**config.mk**
```make
export PLATFORM = asap7
export DESIGN_NAME = p2s_share_arbiter
export DESIGN_NICKNAME = d
export VERILOG_FILES = /design/src/rtl/p2s_share_arbiter.sv
export SDC_FILE = /design/constraint.sdc
export NUM_CORES = 1
export LEC_CHECK = 0
export BUFFER_PORTS_ARGS = -buffer_cell BUFx2_ASAP7_75t_R
export CORE_MARGIN = 1
export CORE_UTILIZATION = 24
export CORNER = BC
export CTS_BUF_LIST = BUFx16f_ASAP7_75t_R
export CTS_CLUSTER_DIAMETER = 20
export DETAILED_ROUTE_END_ITERATION = 10
export PLACE_DENSITY = 0.52
export SYNTH_ARGS = -nofsm -noshare
export SYNTH_HDL_FRONTEND = slang
export SYNTH_SLANG_ARGS = --single-unit
```
**constraint.sdc**
```tcl
# times in ps, capacitances in fF
create_clock -name clk -period 250 [get_ports clk]
set_input_delay 25 -clock clk [delete_from_list [all_inputs] [get_ports clk]]
set_output_delay 25 -clock clk [all_outputs]
set_load 1 [all_outputs]
```
**src/rtl/p2s_share_arbiter.sv**
```systemverilog
// Round-robin owner of the shared P2S shifter: port 0 = 7-seg image, port 1 = LED image; start strobe 1 cycle after grant.
// Ack 1 cycle after shifter EN returns high (earliest 4 cycles after req); requesters hold req level until ack, aborts pulse err.
module p2s_share_arbiter #(
  parameter int unsigned                DATA_BITS    = 64,
  parameter int unsigned                START_WAIT   = 4,
  parameter int unsigned                TIMEOUT_BITS = 16,
  parameter logic [TIMEOUT_BITS-1:0]    TIMEOUT      = 16'd4000
) (
  input  logic                 clk,
  input  logic                 rst,
  input  logic                 req0,
  input  logic [DATA_BITS-1:0] data0,
  output logic                 ack0,
  input  logic                 req1,
  input  logic [DATA_BITS-1:0] data1,
  output logic                 ack1,
  output logic                 p2s_start,
  output logic [DATA_BITS-1:0] p2s_data,
  input  logic                 p2s_en,
  output logic                 busy,
  output logic                 owner,
  output logic                 err
);

  typedef enum logic [2:0] {
    IDLE,
    LOAD,
    WAIT_START,
    WAIT_DONE,
    ACK
  } state_t;

  localparam logic [TIMEOUT_BITS-1:0] START_LAST = TIMEOUT_BITS'(START_WAIT - 1);
  localparam logic [TIMEOUT_BITS-1:0] WD_LAST    = TIMEOUT - 1'b1;

  state_t                 state_q, state_d;
  logic [DATA_BITS-1:0]   p2s_data_q, p2s_data_d;
  logic [TIMEOUT_BITS-1:0] wd_q, wd_d;
  logic                   p2s_start_q, p2s_start_d;
  logic                   ack0_q, ack0_d;
  logic                   ack1_q, ack1_d;
  logic                   err_q, err_d;
  logic                   busy_q, busy_d;
  logic                   owner_q, owner_d;
  logic                   grant_vld;
  logic                   grant_idx;

  // Contention goes to whoever did not win last time.
  always_comb begin
    grant_vld = req0 | req1;
    if (req0 && req1) grant_idx = ~owner_q;
    else              grant_idx = req1;
  end

  always_comb begin
    state_d     = state_q;
    p2s_data_d  = p2s_data_q;
    owner_d     = owner_q;
    wd_d        = wd_q;
    p2s_start_d = 1'b0;
    ack0_d      = 1'b0;
    ack1_d      = 1'b0;
    err_d       = 1'b0;
    case (state_q)
      IDLE: begin
        if (grant_vld) begin
          owner_d     = grant_idx;
          p2s_data_d  = grant_idx ? data1 : data0;
          p2s_start_d = 1'b1;
          state_d     = LOAD;
        end
      end
      LOAD: begin
        wd_d    = '0;
        state_d = WAIT_START;
      end
      WAIT_START: begin
        if (!p2s_en) begin
          wd_d    = '0;
          state_d = WAIT_DONE;
        end else if (wd_q >= START_LAST) begin
          err_d   = 1'b1;
          state_d = IDLE;
        end else begin
          wd_d = wd_q + 1'b1;
        end
      end
      WAIT_DONE: begin
        if (p2s_en) begin
          ack0_d  = ~owner_q;
          ack1_d  = owner_q;
          state_d = ACK;
        end else if (wd_q >= WD_LAST) begin
          err_d   = 1'b1;
          state_d = IDLE;
        end else if (wd_q != '1) begin
          wd_d = wd_q + 1'b1;
        end
      end
      ACK:     state_d = IDLE;
      default: state_d = IDLE;
    endcase
    busy_d = (state_d != IDLE);
  end

  always_ff @(posedge clk) begin
    if (rst) begin
      state_q     <= IDLE;
      p2s_data_q  <= '0;
      wd_q        <= '0;
      p2s_start_q <= 1'b0;
      ack0_q      <= 1'b0;
      ack1_q      <= 1'b0;
      err_q       <= 1'b0;
      busy_q      <= 1'b0;
      owner_q     <= 1'b1;
    end else begin
      state_q     <= state_d;
      p2s_data_q  <= p2s_data_d;
      wd_q        <= wd_d;
      p2s_start_q <= p2s_start_d;
      ack0_q      <= ack0_d;
      ack1_q      <= ack1_d;
      err_q       <= err_d;
      busy_q      <= busy_d;
      owner_q     <= owner_d;
    end
  end

  assign p2s_start = p2s_start_q;
  assign p2s_data  = p2s_data_q;
  assign ack0      = ack0_q;
  assign ack1      = ack1_q;
  assign err       = err_q;
  assign busy      = busy_q;
  assign owner     = owner_q;

endmodule

```
---- After elaboration in Yosys (flattened, before gate mapping) ----
Index checks and enable logic that the tools add are counted.
operators by class
  $add $sub $neg .......................... 1
  order comparisons ....................... 2
  eq/ne operators ......................... 8
  mux-type cells .......................... 20
  bitwise logic cells ..................... 5
  reductions and logical operators ........ 8
operator list
  cell                     count
  $mux W16                 5
  $mux W64                 1
  $pmux W16 S3             1
  $add A16 B1 Y16 const B  1
  $ge A16 B12 Y1 const B   1
  $ge A16 B2 Y1 const B    1
  $ne A16 B16 Y1 const B   1
  $mux W3                  5
  $pmux W3 S4              1
  $eq A3 B2 Y1 const B     2
  $mux W1                  6
  $ne A2 B2 Y1 const B     3
  $reduce_bool A3 Y1       2
  $reduce_and A5 Y1        1
  $not A1 Y1               4
  $eq A3 B1 Y1 const B     1
  $logic_not A3 Y1         1
  $ne A3 B3 Y1 const B     1
  $reduce_or A3 Y1         1
  $pmux W1 S2              1
  $reduce_and A2 Y1        1
  $reduce_or A2 Y1         1
  $logic_and A1 B1 Y1      1
  $or A1 B1 Y1             1
word-level totals
  register bits ........................... 89
  input bits .............................. 133
  output and inout bits ................... 70
  logic and storage cells ................. 53

---- Longest topological paths before layout ----
Gate-level depths: netlist of the first run.
  depth after elaboration ................. 5
  gate-level depth with buffers ........... 7
  gate-level depth less buffers ........... 5

---- Worst setup path before layout of the first run ----
No wires, ideal clock.
  kind .................................... reg2reg
  start ................................... register wd_q[0]
  end ..................................... register wd_q[10]
  setup time .............................. 15.2 ps
  data arrival time ....................... 186.8 ps
  data required time ...................... 234.8 ps
  slack ................................... 48.0 ps
  stages on the path, launching flop included .. 7
  path buffers ............................ 1
  period minus slack after synthesis ...... 202.0 ps
  path through ............................ DFFHQNx1 -> BUFx6f -> OR5x1 -> AO21x2 -> AOI21x1 -> OR5x1 -> AND3x2
on the way
  cells in the longest elaborated chain, start to end .. 5
  elaborated cells between the ends (all ways) .. 14
  those cells by class .................... 1 x add/sub; 2 x order compare; 4 x eq/ne; 6 x mux; 1 x reduce/logical
RTL lines
  element                 line    RTL
  from (decl)             38      logic [TIMEOUT_BITS-1:0] wd_q, wd_d;
  from (signal assigned)  120     wd_q <= wd_d;
  $add A16 B1 Y16         85, 97
  $mux W16                96      end else if (wd_q != '1) begin
  $mux W16                93      end else if (wd_q >= WD_LAST) begin
  $mux W16                89      if (p2s_en) begin
  $pmux W16 S3            64      case (state_q)
Several ways; a longest one is shown, not always the timed one. The select of a mux whose other input is x is not followed.
A chain may end at the register's enable or synchronous reset.

---- Worst setup path after layout of the first run ----
  start ................................... register wd_q[1]
  end ..................................... register wd_q[5]
Same word-level chain as after synthesis.

==> key figures, run 1 <==
Cells and area
  – Ant diodes: 0
  – Syn-to-layout area delta: 30.2%
  – # fillers: between 1000 and 1500
  – NumNets Final: 873
  – Share of post-route cells with drive strength above 1: about three fifths
  – Finished Cell Area: 87.1 sq um
  – Finished Layout Cells: between 800 and 900

Yosys
  – Synth top area share: 38.8%
  – Seq/Total Area, Yosys: 38.8%
  – Ranking of synthesized cells by area: DFFHQNx1 39%, AND2x2 18%, OA211x2 12%
  – Cell with the most instances after synthesis: AND2x2
  – Post-synth ARST share: 0%
  – Post-Syn Area: 67.0 sq um
  – Synth warnings: 1
  – Unique masters post-synth: 28
  – Post-Synthesis Cells: approximately 550
  – Synth Net Count: 687
  – Post-synth top flop: DFFHQNx1
  – Synthesized flop and latch total: between 80 and 90
  – Post-synth top cells: 134 x AND2x2, 89 x DFFHQNx1, 85 x INVx1
  – Cell taking the most area after synthesis: DFFHQNx1
  – Synthesized area per cell: 0.121 sq um

Timing
  – Skew final: 4.02 ps
  – Setup violations, final: 0
  – Final period util: 86.1%
  – Final Max Tran Viols: 0
  – Hold Fails Final Rpt: 0
  – Sum Neg Setup Slack: 0 ps
  – Final Critical Period: approximately 220 ps
  – RSZ-0062 raised after global routing: false
  – Max Clock Freq: 4640 MHz
  – Slew @ Worst Pin: 88.5 ps
  – Fin worst setup slack: roughly 35 ps
  – Max-slew headroom: 72.4%

Drt
  – DRT Pass-1 Iters: 3
  – Drc violations: 0
  – Drt first-iter violations: 94
  – DRT antenna net count: 0
  – Avg WL per Cell: 2.06 microns
  – Via count: about 5400
  – Vias per inst: 6.23
  – Final wirelength: 1790 microns

Setup path
  – RR Startpoint: wd_q[1]
  – Worst R2R Setup Slack: about 35 ps
  – Startpoint types: register
  – Arr. time, crit path: 244 ps
  – Crit-path leading delay family: compound AO/OA/AOI/OAI gates
  – Slowest stage cell on the critical path: DFFHQNx1
  – Worst Path Buf+Inv: 0
  – Cell Chain, Critical Path: OR5x1, AO21x2, AO21x1, OA211x2, OAI22x1
  – R2r endpoint: wd_q[5]
  – WP data required: 279 ps
  – Maximum fanout along the worst path: 9
  – Critical path type: reg -> reg
  – R2R depth: 5
  – Setup crit end kind: register
  – Crit path largest cell delay: 48 ps

CTS
  – CTS max path bufs: 2
  – Setup bufs post-CTS: 0
  – # resized after CTS: 0
  – H-tree depth: 3
  – Num Clock Sinks: between 80 and 90
  – Worst-path clk slew: 11 ps
  – CTS tree: built
  – Clk Tree Root Cell: BUFx16f
  – Hold-fix buffers, CTS: 1
  – Worst skew pair latency: between 30 and 40 ps
  – Num CTS Buffers: 9

Die
  – Rows: 61
  – Starting density of the core: about a quarter
  – Die area: 350 sq um
  – Die W: 18.7 microns
  – Die H: 18.7 microns
  – I/O pin count: around 200
  – Total core area: 274 sq um

Power and ir drop
  – LEAKAGE: 57.5 nW
  – Pwr Total: 1.81 mW
  – IR drop worst, VDD: 0.00683 V
  – Pwr dens: 20800 nW/um^2

Global routing
  – Largest net degree at the start of global routing: 43
  – GRT overflow: 0
  – Total track usage: about 6.0%
  – First-pass GRT wire length: 2650 microns
  – Number of global-route vias before repair: 5169

Worst hold path
  – HP Start: p2s_en
  – Hold path depth: 3
  – Hold Crit Class: in -> reg
  – Worst Hold End: err

Placement
  – Cells after DPL: 850
  – Pre-CTS WS: 35.4 ps
  – Dpl hpwl: 1320 microns
  – Port bufs: 202
  – GPL Wtd Cong: just over 0.5
  – Placed Area: 83.4 sq um

Flow run
  – Max-cap violations: 0

Run status
  – Status: finished, final reports clean
-- report_power, final --
part / total [mW] / leakage, nW / internal [mW] / switching [mW]
Combinational: 0.518 / 39.5 / 0.280 / 0.238
Sequential: 0.675 / 14.3 / 0.651 / 0.0241
Clock: 0.619 / 3.60 / 0.376 / 0.243
-- metal layers --
| metal | global-route usage [%] | vias to the layer above | wire length, microns |
|---|---|---|---|
| M7 | 0 | - | 0 |
| M6 | 0 | 0 | 0 |
| M5 | 2.65 | 0 | 130 |
| M4 | 2.54 | 124 | 180 |
| M3 | 10.7 | 311 | 742 |
| M2 | 14.0 | 2754 | 733 |
| M1 | - | 2212 | - |
-- registers in the layout, summed over array words and instances (netlist names) --
register and cells:
p2s_data 64, wd_q 16, state_q 3, ack0 1, ack1 1, busy 1
err 1, owner 1, p2s_start 1
-- layout make-up --
cell class | instances | area, sq um | area share [%]
sequential | 89 | 26.0 | 29.8
clock inverter | 6 | 0.481 | 0.552
inverter | 85 | 3.73 | 4.28
multi-input combinational | 341 | 34.3 | 39.3
clock buffer | 10 | 3.21 | 3.68
timing repair buffer | 214 | 15.9 | 18.3
tap | 122 | 3.56 | 4.08
-- how the worst max path moves through the flow --
| stage | start | to | slack, ps | cells after the start |
|---|---|---|---|---|
| floorplan | wd_q[0] | wd_q[10] | 48 | 6 |
| global placement | wd_q[1] | wd_q[5] | 36 | 5 |
| detailed placement | wd_q[1] | wd_q[10] | 35 | 5 |
| CTS | wd_q[1] | wd_q[5] | 37 | 5 |
| global route | wd_q[1] | wd_q[5] | 30 | 5 |
| finish | wd_q[1] | wd_q[5] | 35 | 5 |
-- cell families after synthesis --
logic type	after synthesis	share of synthesized area, %
AO/OA/AOI/OAI	103	19.6
buffers and inverters	124	10.0
flip-flops	89	38.8
AND/OR/NAND/NOR	238	31.6
-- per-stage QoR --
| step | hold slack, ps | utilization [%] |
|---|---|---|
| detailed placement | 36.9 | 30.4 |
| global route | 8.29 | 31.8 |
| finish | 9.39 | 31.8 |
| floorplan | 33.6 | - |
| global placement | 36.8 | 30.4 |
| CTS | 5.08 | 31.8 |
-- tightest hold or removal path: cells and delay by family --
family / cells / cell delay, ps
buffers and inverters: 1 / 12
AND/OR/NAND/NOR: 1 / 15
AO/OA/AOI/OAI: 1 / 8
-- cells in the final DEF, fill, tap and decap left out, drive strengths merged, types with 3 or more instances in the layout --
cell    count
BUF       224
AND2      134
INV        91
DFFHQN     89
OR3        71
OA211      67
NOR2        9
AO21        8
AOI211      6
AND3        6
AOI21       5
OA31        5
OAI21       4
OR5         4
AND4        4
OR4         4
OR2         3
AO31        3
Power figures use the tool's default switching activity.
==> run 2, diff against run 1 <==
--- a/config.mk
+++ b/config.mk
@@ -5,6 +5,7 @@
 export SDC_FILE = /design/constraint.sdc
 export NUM_CORES = 1
 export LEC_CHECK = 0
+export ABC_AREA = 1
 export BUFFER_PORTS_ARGS = -buffer_cell BUFx2_ASAP7_75t_R
 export CORE_MARGIN = 1
 export CORE_UTILIZATION = 24
==> key figures, run 2 <==
Placement
  – Placed Area: 86.6 sq um (+3.8%)
  – GPL Wtd Cong: 0.561 (+9.2%)
  – Port bufs: 202 (unchanged)
  – Pre-CTS WS: 37.9 ps (+2.49 ps)
  – Dpl hpwl: 1360 microns (+3.0%)

CTS
  – Worst skew pair latency: 38 ps (about the same)
  – CTS max path bufs: 2 (unchanged)
  – Num CTS Buffers: 9 (unchanged)
  – Worst-path clk slew: 9 ps (-2 ps)
  – CTS tree: built
  – Setup bufs post-CTS: 0 (unchanged)
  – Hold-fix buffers, CTS: 0 (-1)
  – H-tree depth: 3 (unchanged)
  – Clk Tree Root Cell: BUFx16f
  – Num Clock Sinks: 89 (unchanged)
  – # resized after CTS: 0 (unchanged)

Yosys
  – Ranking of synthesized cells by area: DFFHQNx1 37%, AO21x1 17%, OA21x2 9.5%
  – Synth warnings: 1 (unchanged)
  – Synthesized area per cell: 0.115 sq um (-4.6%)
  – Post-Syn Area: 70.1 sq um (+4.7%)
  – Cell taking the most area after synthesis: DFFHQNx1
  – Post-synth top flop: DFFHQNx1
  – Synth Net Count: 741 (+7.9%)
  – Cell with the most instances after synthesis: AO21x1
  – Synthesized flop and latch total: 89 (unchanged)
  – Post-Synthesis Cells: 608 (+9.7%)
  – Post-synth ARST share: 0% (unchanged)
  – Unique masters post-synth: 22 (-21%)
  – Synth top area share: 37.0% (-1.7 points)
  – Post-synth top cells: 134 x AO21x1, 90 x INVx1, 89 x DFFHQNx1
  – Seq/Total Area, Yosys: 37.0% (-1.7 points)

Cells and area
  – Finished Cell Area: 90.1 sq um (+3.4%)
  – Share of post-route cells with drive strength above 1: 46.9% (-13 points)
  – Ant diodes: 0 (unchanged)
  – Commonest non-fill, non-tap cell in the layout: BUFx2
  – Syn-to-layout area delta: 28.6%
  – NumNets Final: 924 (+5.8%)
  – Max FFs per register: 64 (unchanged)
  – Commonest non-fill, non-tap cells in the layout: 202 x BUFx2, 134 x AO21x1, 89 x DFFHQNx1

Global routing
  – First-pass GRT wire length: 2800 microns (+5.6%)
  – Largest net degree at the start of global routing: 68 (+58%)
  – Total track usage: 6.11% (+0.069 points)
  – GRT overflow: 0 (unchanged)
  – Number of global-route vias before repair: 5375 (+4.0%)

Timing
  – Slew @ Worst Pin: 159 ps (+70.1 ps)
  – Final Max Tran Viols: 0 (unchanged)
  – Max Clock Freq: 4370 MHz (-5.9%)
  – Skew final: 3.13 ps (-0.882 ps)
  – Final period util: 91.5% (+5.4 points)
  – Hold Fails Final Rpt: 0 (unchanged)
  – Max-slew headroom: 50.4% (-22 points)
  – RSZ-0062 raised after global routing: false
  – Fin worst setup slack: 21.2 ps (-13.5 ps)
  – Final Critical Period: 229 ps (+13.5 ps)
  – Sum Neg Setup Slack: 0 ps (unchanged)
  – Setup violations, final: 0 (unchanged)

Drt
  – Drc violations: 0 (unchanged)
  – Avg WL per Cell: 1.98 microns (-4.0%)
  – Vias per inst: 5.94 (-4.6%)
  – Drt first-iter violations: 74 (-21%)
  – Via count: 5459 (+1.1%)
  – Final wirelength: 1820 microns (+1.7%)
  – DRT Pass-1 Iters: 4 (+1)
  – DRT antenna net count: 0 (unchanged)

Power and ir drop
  – IR drop worst, VDD: 0.00668 V (-2.3%)
  – Sw frac: 28.1% (+0.20 points)
  – P_int: 1.34 mW (+2.9%)
  – Sequential Power Share: 35.6% (-1.7 points)
  – Sw Pwr: 525 uW (+3.9%)
  – LEAKAGE: 53.7 nW (-6.5%)
  – Clock power share: 32.3% (-1.8 points)
  – Logic pwr share: 32.0% (+3.4 points)
  – Pwr dens: 20700 nW/um^2 (-0.24%)

Die
  – Rows: 62 (+1.6%)
  – Die W: 19.1 microns (+2.1%)
  – Die area: 364 sq um (+4.2%)
  – Total core area: 285 sq um (+3.9%)
  – Starting density of the core: 24.6% (+0.17 points)
  – Die H: 19.1 microns (+2.1%)
  – I/O pin count: 203 (unchanged)

Setup path
  – Critical path type: reg -> reg
  – Arr. time, crit path: 256 ps (+12 ps)
  – Startpoint types: register
  – Maximum fanout along the worst path: 67 (+58)
  – Setup crit end kind: register
  – WP data required: 277 ps (-2 ps)

Run status
  – Status: finished, final reports clean

Worst hold path
  – Hold Crit Class: in -> reg

Flow run
  – Max-cap violations: 0 (unchanged)
run 2: path summary, 6_finish.rpt:
kind | end | from | depth (start not counted) | slack (ps)
hold reg to reg | ack0 | owner | 1 | 36
setup / recovery | p2s_data[22] | state_q[0] | 6 | 21
hold / removal | state_q[2] | p2s_en | 2 | 4
setup reg to reg | p2s_data[22] | state_q[0] | 6 | 21
run 2: logic make-up (layout without fill, tap and decap cells):
logic type / count (synthesis) / in the layout / share of synthesized area (%)
AOI/OAI and AO/OA: 236 / 236 / 32.3
and+or+nand+nor: 146 / 146 / 19.5
buffers and inverters: 134 / 321 / 10.4
DFF: 89 / 89 / 37.0
xor gates and xnor gates: 3 / 3 / 0.686
run 2: layout make-up:
cell class              count  area [sq um]
inverters                  91          4.04
flip-flops and latches     89          26.0
multi-input cells         385          36.8
clock inverters             5         0.365
repair buffers            215          16.2
clock buffers              10          3.21
fillers                  1433           195
well taps                 124          3.62
run 2: critical path: stages, from the launching register on:
cell	delay [ps]
DFFHQNx1	46
INVx1	16
OR3x1	25
NOR2x1	13
BUFx6f	23
OA21x2	34
AND2x2	15
run 2: through the flow:
step | util (%) | instances | power [mW] | hold slack [ps]
floorplan | - | 608 | 1.13 | 25.0
CTS | 31.7 | 919 | 1.89 | 1.93
finish | 31.7 | 919 | 1.87 | 4.44
global route | 31.7 | 919 | 1.94 | 2.61
detailed placement | 30.4 | 904 | 1.28 | 39.0
global placement | 30.4 | 904 | 1.28 | 39.0
run 2: layer usage:
| layer | track usage (%) | share of wire, % | up-vias | wire length [microns] |
|---|---|---|---|---|
| M6 | 0 | 0 | 0 | 0 |
| M4 | 3.34 | 11 | 125 | 195 |
| M5 | 3.76 | 9.2 | 0 | 168 |
| M3 | 10.8 | 41 | 295 | 754 |
| M7 | 0 | 0 | - | 0 |
| M1 | - | - | 2317 | - |
| M2 | 12.5 | 38 | 2722 | 698 |
run 2: power groups by stage:
| stage | clock (mW) | sequential (mW) | combinational [mW] |
|---|---|---|---|
| after floorplan | 0 | 0.679 | 0.450 |
| after global placement | 0 | 0.681 | 0.602 |
| after detailed placement | 0 | 0.680 | 0.601 |
| after CTS | 0.616 | 0.667 | 0.603 |
| after global routing | 0.635 | 0.667 | 0.632 |
| final | 0.604 | 0.666 | 0.599 |
==> run 3, diff against run 2 <==
--- a/config.mk
+++ b/config.mk
@@ -5,7 +5,6 @@
 export SDC_FILE = /design/constraint.sdc
 export NUM_CORES = 1
 export LEC_CHECK = 0
-export ABC_AREA = 1
 export BUFFER_PORTS_ARGS = -buffer_cell BUFx2_ASAP7_75t_R
 export CORE_MARGIN = 1
 export CORE_UTILIZATION = 24
==> constraint.sdc (replaced) <==
# times in ps, capacitances in fF
create_clock -name clk -period 250 [get_ports clk]
set_input_delay 12.5 -clock clk [delete_from_list [all_inputs] [get_ports clk]]
set_output_delay 12.5 -clock clk [all_outputs]
set_load 1 [all_outputs]
==> key figures, run 3 (same netlist as run 1, synthesis figures left out) <==
Power and ir drop
  – Pwr dens: 20800 nW/um^2 (+0.14%)
  – Pwr Total: 1.81 mW (-3.1%)
  – LEAKAGE: 57.5 nW (+7.2%)
  – IR drop worst, VDD: 0.00726 V (+8.8%)

Global routing
  – GR M4 Demand/Resource: 2.36% (-0.98 points)
  – Largest net degree at the start of global routing: 43 (-37%)
  – First-pass GRT wire length: 2690 microns (-3.7%)
  – M3 GRT Util: 10.9% (+0.13 points)
  – M2 Usage GRT: 14.3% (+1.9 points)
  – Most used routing layer: M2
  – Total track usage: 6.12% (+0.0075 points)
  – GRT overflow: 0 (unchanged)
  – Number of global-route vias before repair: 5203 (-3.2%)

CTS
  – Clk Tree Root Cell: BUFx16f
  – Num Clock Sinks: 89 (unchanged)
  – CTS max path bufs: 2 (unchanged)
  – Worst-path clk slew: 10 ps (about the same)
  – H-tree depth: 3 (unchanged)
  – Num CTS Buffers: 9 (unchanged)
  – CTS tree: built
  – Worst skew pair latency: 40 ps (+2 ps)
  – Setup bufs post-CTS: 0 (unchanged)

Cells and area
  – # fillers: 1336 (-6.8%)
  – Sequential cell area: 26.0 sq um (unchanged)
  – Ant diodes: 0 (unchanged)
  – Commonest non-fill, non-tap cells in the layout: 204 x BUFx2, 134 x AND2x2, 89 x DFFHQNx1
  – Syn-to-layout area delta: 30.3%
  – Commonest non-fill, non-tap cell in the layout: BUFx2
  – Finished Layout Cells: 868 (-5.5%)
  – Multi-input logic area: 34.3 sq um (-6.9%)
  – NumNets Final: 874 (-5.4%)
  – Max FFs per register: 64 (unchanged)
  – Share of post-route cells with drive strength above 1: 60.2% (+13 points)

Timing
  – RSZ-0062 raised after global routing: false
  – Final Critical Period: 215 ps (-13.5 ps)
  – Skew final: 3.24 ps (+0.105 ps)
  – Final Max Tran Viols: 0 (unchanged)
  – Slew @ Worst Pin: 84.9 ps (-73.7 ps)
  – Setup violations, final: 0 (unchanged)
  – Hold Fails Final Rpt: 0 (unchanged)
  – Sum Neg Setup Slack: 0 ps (unchanged)
  – Max-slew headroom: 73.5% (+23 points)
  – Final period util: 86.1% (-5.4 points)
  – Max Clock Freq: 4640 MHz (+6.3%)

Setup path
  – Maximum fanout along the worst path: 9 (-87%)
  – RR Startpoint: wd_q[1]
  – Worst R2R Setup Slack: 35 ps (+14 ps)
  – Setup crit end kind: register
  – Startpoint types: register
  – R2R depth: 5 (-1)
  – R2r endpoint: wd_q[5]
  – Arr. time, crit path: 244 ps (-12 ps)
  – WP data required: 279 ps (+2 ps)
  – Critical path type: reg -> reg

Drt
  – Via count: 5341 (-2.2%)
  – Final wirelength: 1800 microns (-0.88%)
  – DRT antenna net count: 0 (unchanged)
  – Drt first-iter violations: 98 (+32%)
  – Drc violations: 0 (unchanged)
  – Vias per inst: 6.15 (+3.6%)
  – Avg WL per Cell: 2.07 microns (+4.9%)
  – DRT Pass-1 Iters: 3 (-1)

Die
  – I/O pin count: 203 (unchanged)
  – Rows: 61 (-1.6%)
  – Total core area: 274 sq um (-3.8%)
  – Starting density of the core: 24.4% (-0.17 points)
  – Die area: 350 sq um (-4.0%)
  – Die W: 18.7 microns (-2.0%)
  – Die H: 18.7 microns (-2.0%)

Run status
  – Status: finished, final reports clean

Worst hold path
  – Worst Hold End: wd_q[0]
  – Hold path depth: 3 (+1)
  – HP Start: rst
  – Hold Crit Class: in -> reg

Flow run
  – Max-cap violations: 0 (unchanged)

Placement
  – Port bufs: 202 (unchanged)
  – Cells after DPL: 850 (-6.0%)
  – GPL Wtd Cong: 0.516 (-8.1%)
  – Dpl hpwl: 1320 microns (-2.6%)
[run 3: cell types whose count changed in the layout (fill, tap and decap cells not counted), sizes merged, moves of 14 or more]
cell | before | now
AO21 | 134 | 8
OR3 | 1 | 71
AND2 | 67 | 134
OA211 | 0 | 67
OA21 | 65 | 2
NAND2 | 30 | 1
NOR2 | 27 | 9
AOI21 | 19 | 5
OAI21 | 18 | 4
[run 3: worst max path at each step]
| stage | slack (ps) | depth (start not counted) | start | to |
|---|---|---|---|---|
| finish | 35 | 5 | wd_q[1] | wd_q[5] |
| global route | 29 | 5 | wd_q[1] | wd_q[10] |
| CTS | 36 | 5 | wd_q[1] | wd_q[5] |
| detailed placement | 36 | 5 | wd_q[1] | wd_q[10] |
| global placement | 37 | 5 | wd_q[1] | wd_q[5] |
| floorplan | 48 | 6 | wd_q[0] | wd_q[10] |
[run 3: cell type report]
type / count / area share (%)
multi-input combinational: 341 / 39.3
sequential: 89 / 29.7
timing repair buffer: 215 / 18.4
inverter: 85 / 4.28
tap: 122 / 4.08
clock buffer: 10 / 3.68
clock inverter: 6 / 0.535
[run 3: per-stage QoR]
step / cell area, sq um / utilization, % / hold slack [ps] / setup slack (ps)
5_1_grt: 87.3 / 31.9 / 2.53 / 29.5
3_3_place_gp: 83.4 / 30.5 / 32.9 / 36.5
6_report: 87.3 / 31.9 / 2.13 / 34.7
2_1_floorplan: 67.0 / - / 21.1 / 48.0
4_1_cts: 87.3 / 31.9 / 0.473 / 36.4
3_5_place_dp: 83.4 / 30.5 / 33.4 / 35.8
[run 3: layer usage]
metal | wire length [microns] | up-vias
M1 | - | 2214
M2 | 750 | 2700
M3 | 749 | 299
M4 | 171 | 126
M5 | 130 | 2
M6 | 0 | 0
M7 | 0 | -
[run 3: repair_timing]
item                                   CTS  global route
hold buffers                             2             0
resized for setup                        0             0
endpoints found under the hold margin    5             0
[run 3: power breakdown]
part	total (mW)	internal [mW]	switching (mW)
Sequential	0.676	0.652	0.0242
Clock	0.618	0.375	0.243
Combinational	0.519	0.281	0.238
Total	1.81	1.31	0.506
[run 3: critical path, cell delays in order (launching register included)]
cell and delay, ps:
DFFHQNx1 48, OR5x1 46, AO21x2 27, AO21x1 34, OA211x2 38, OAI22x1 9
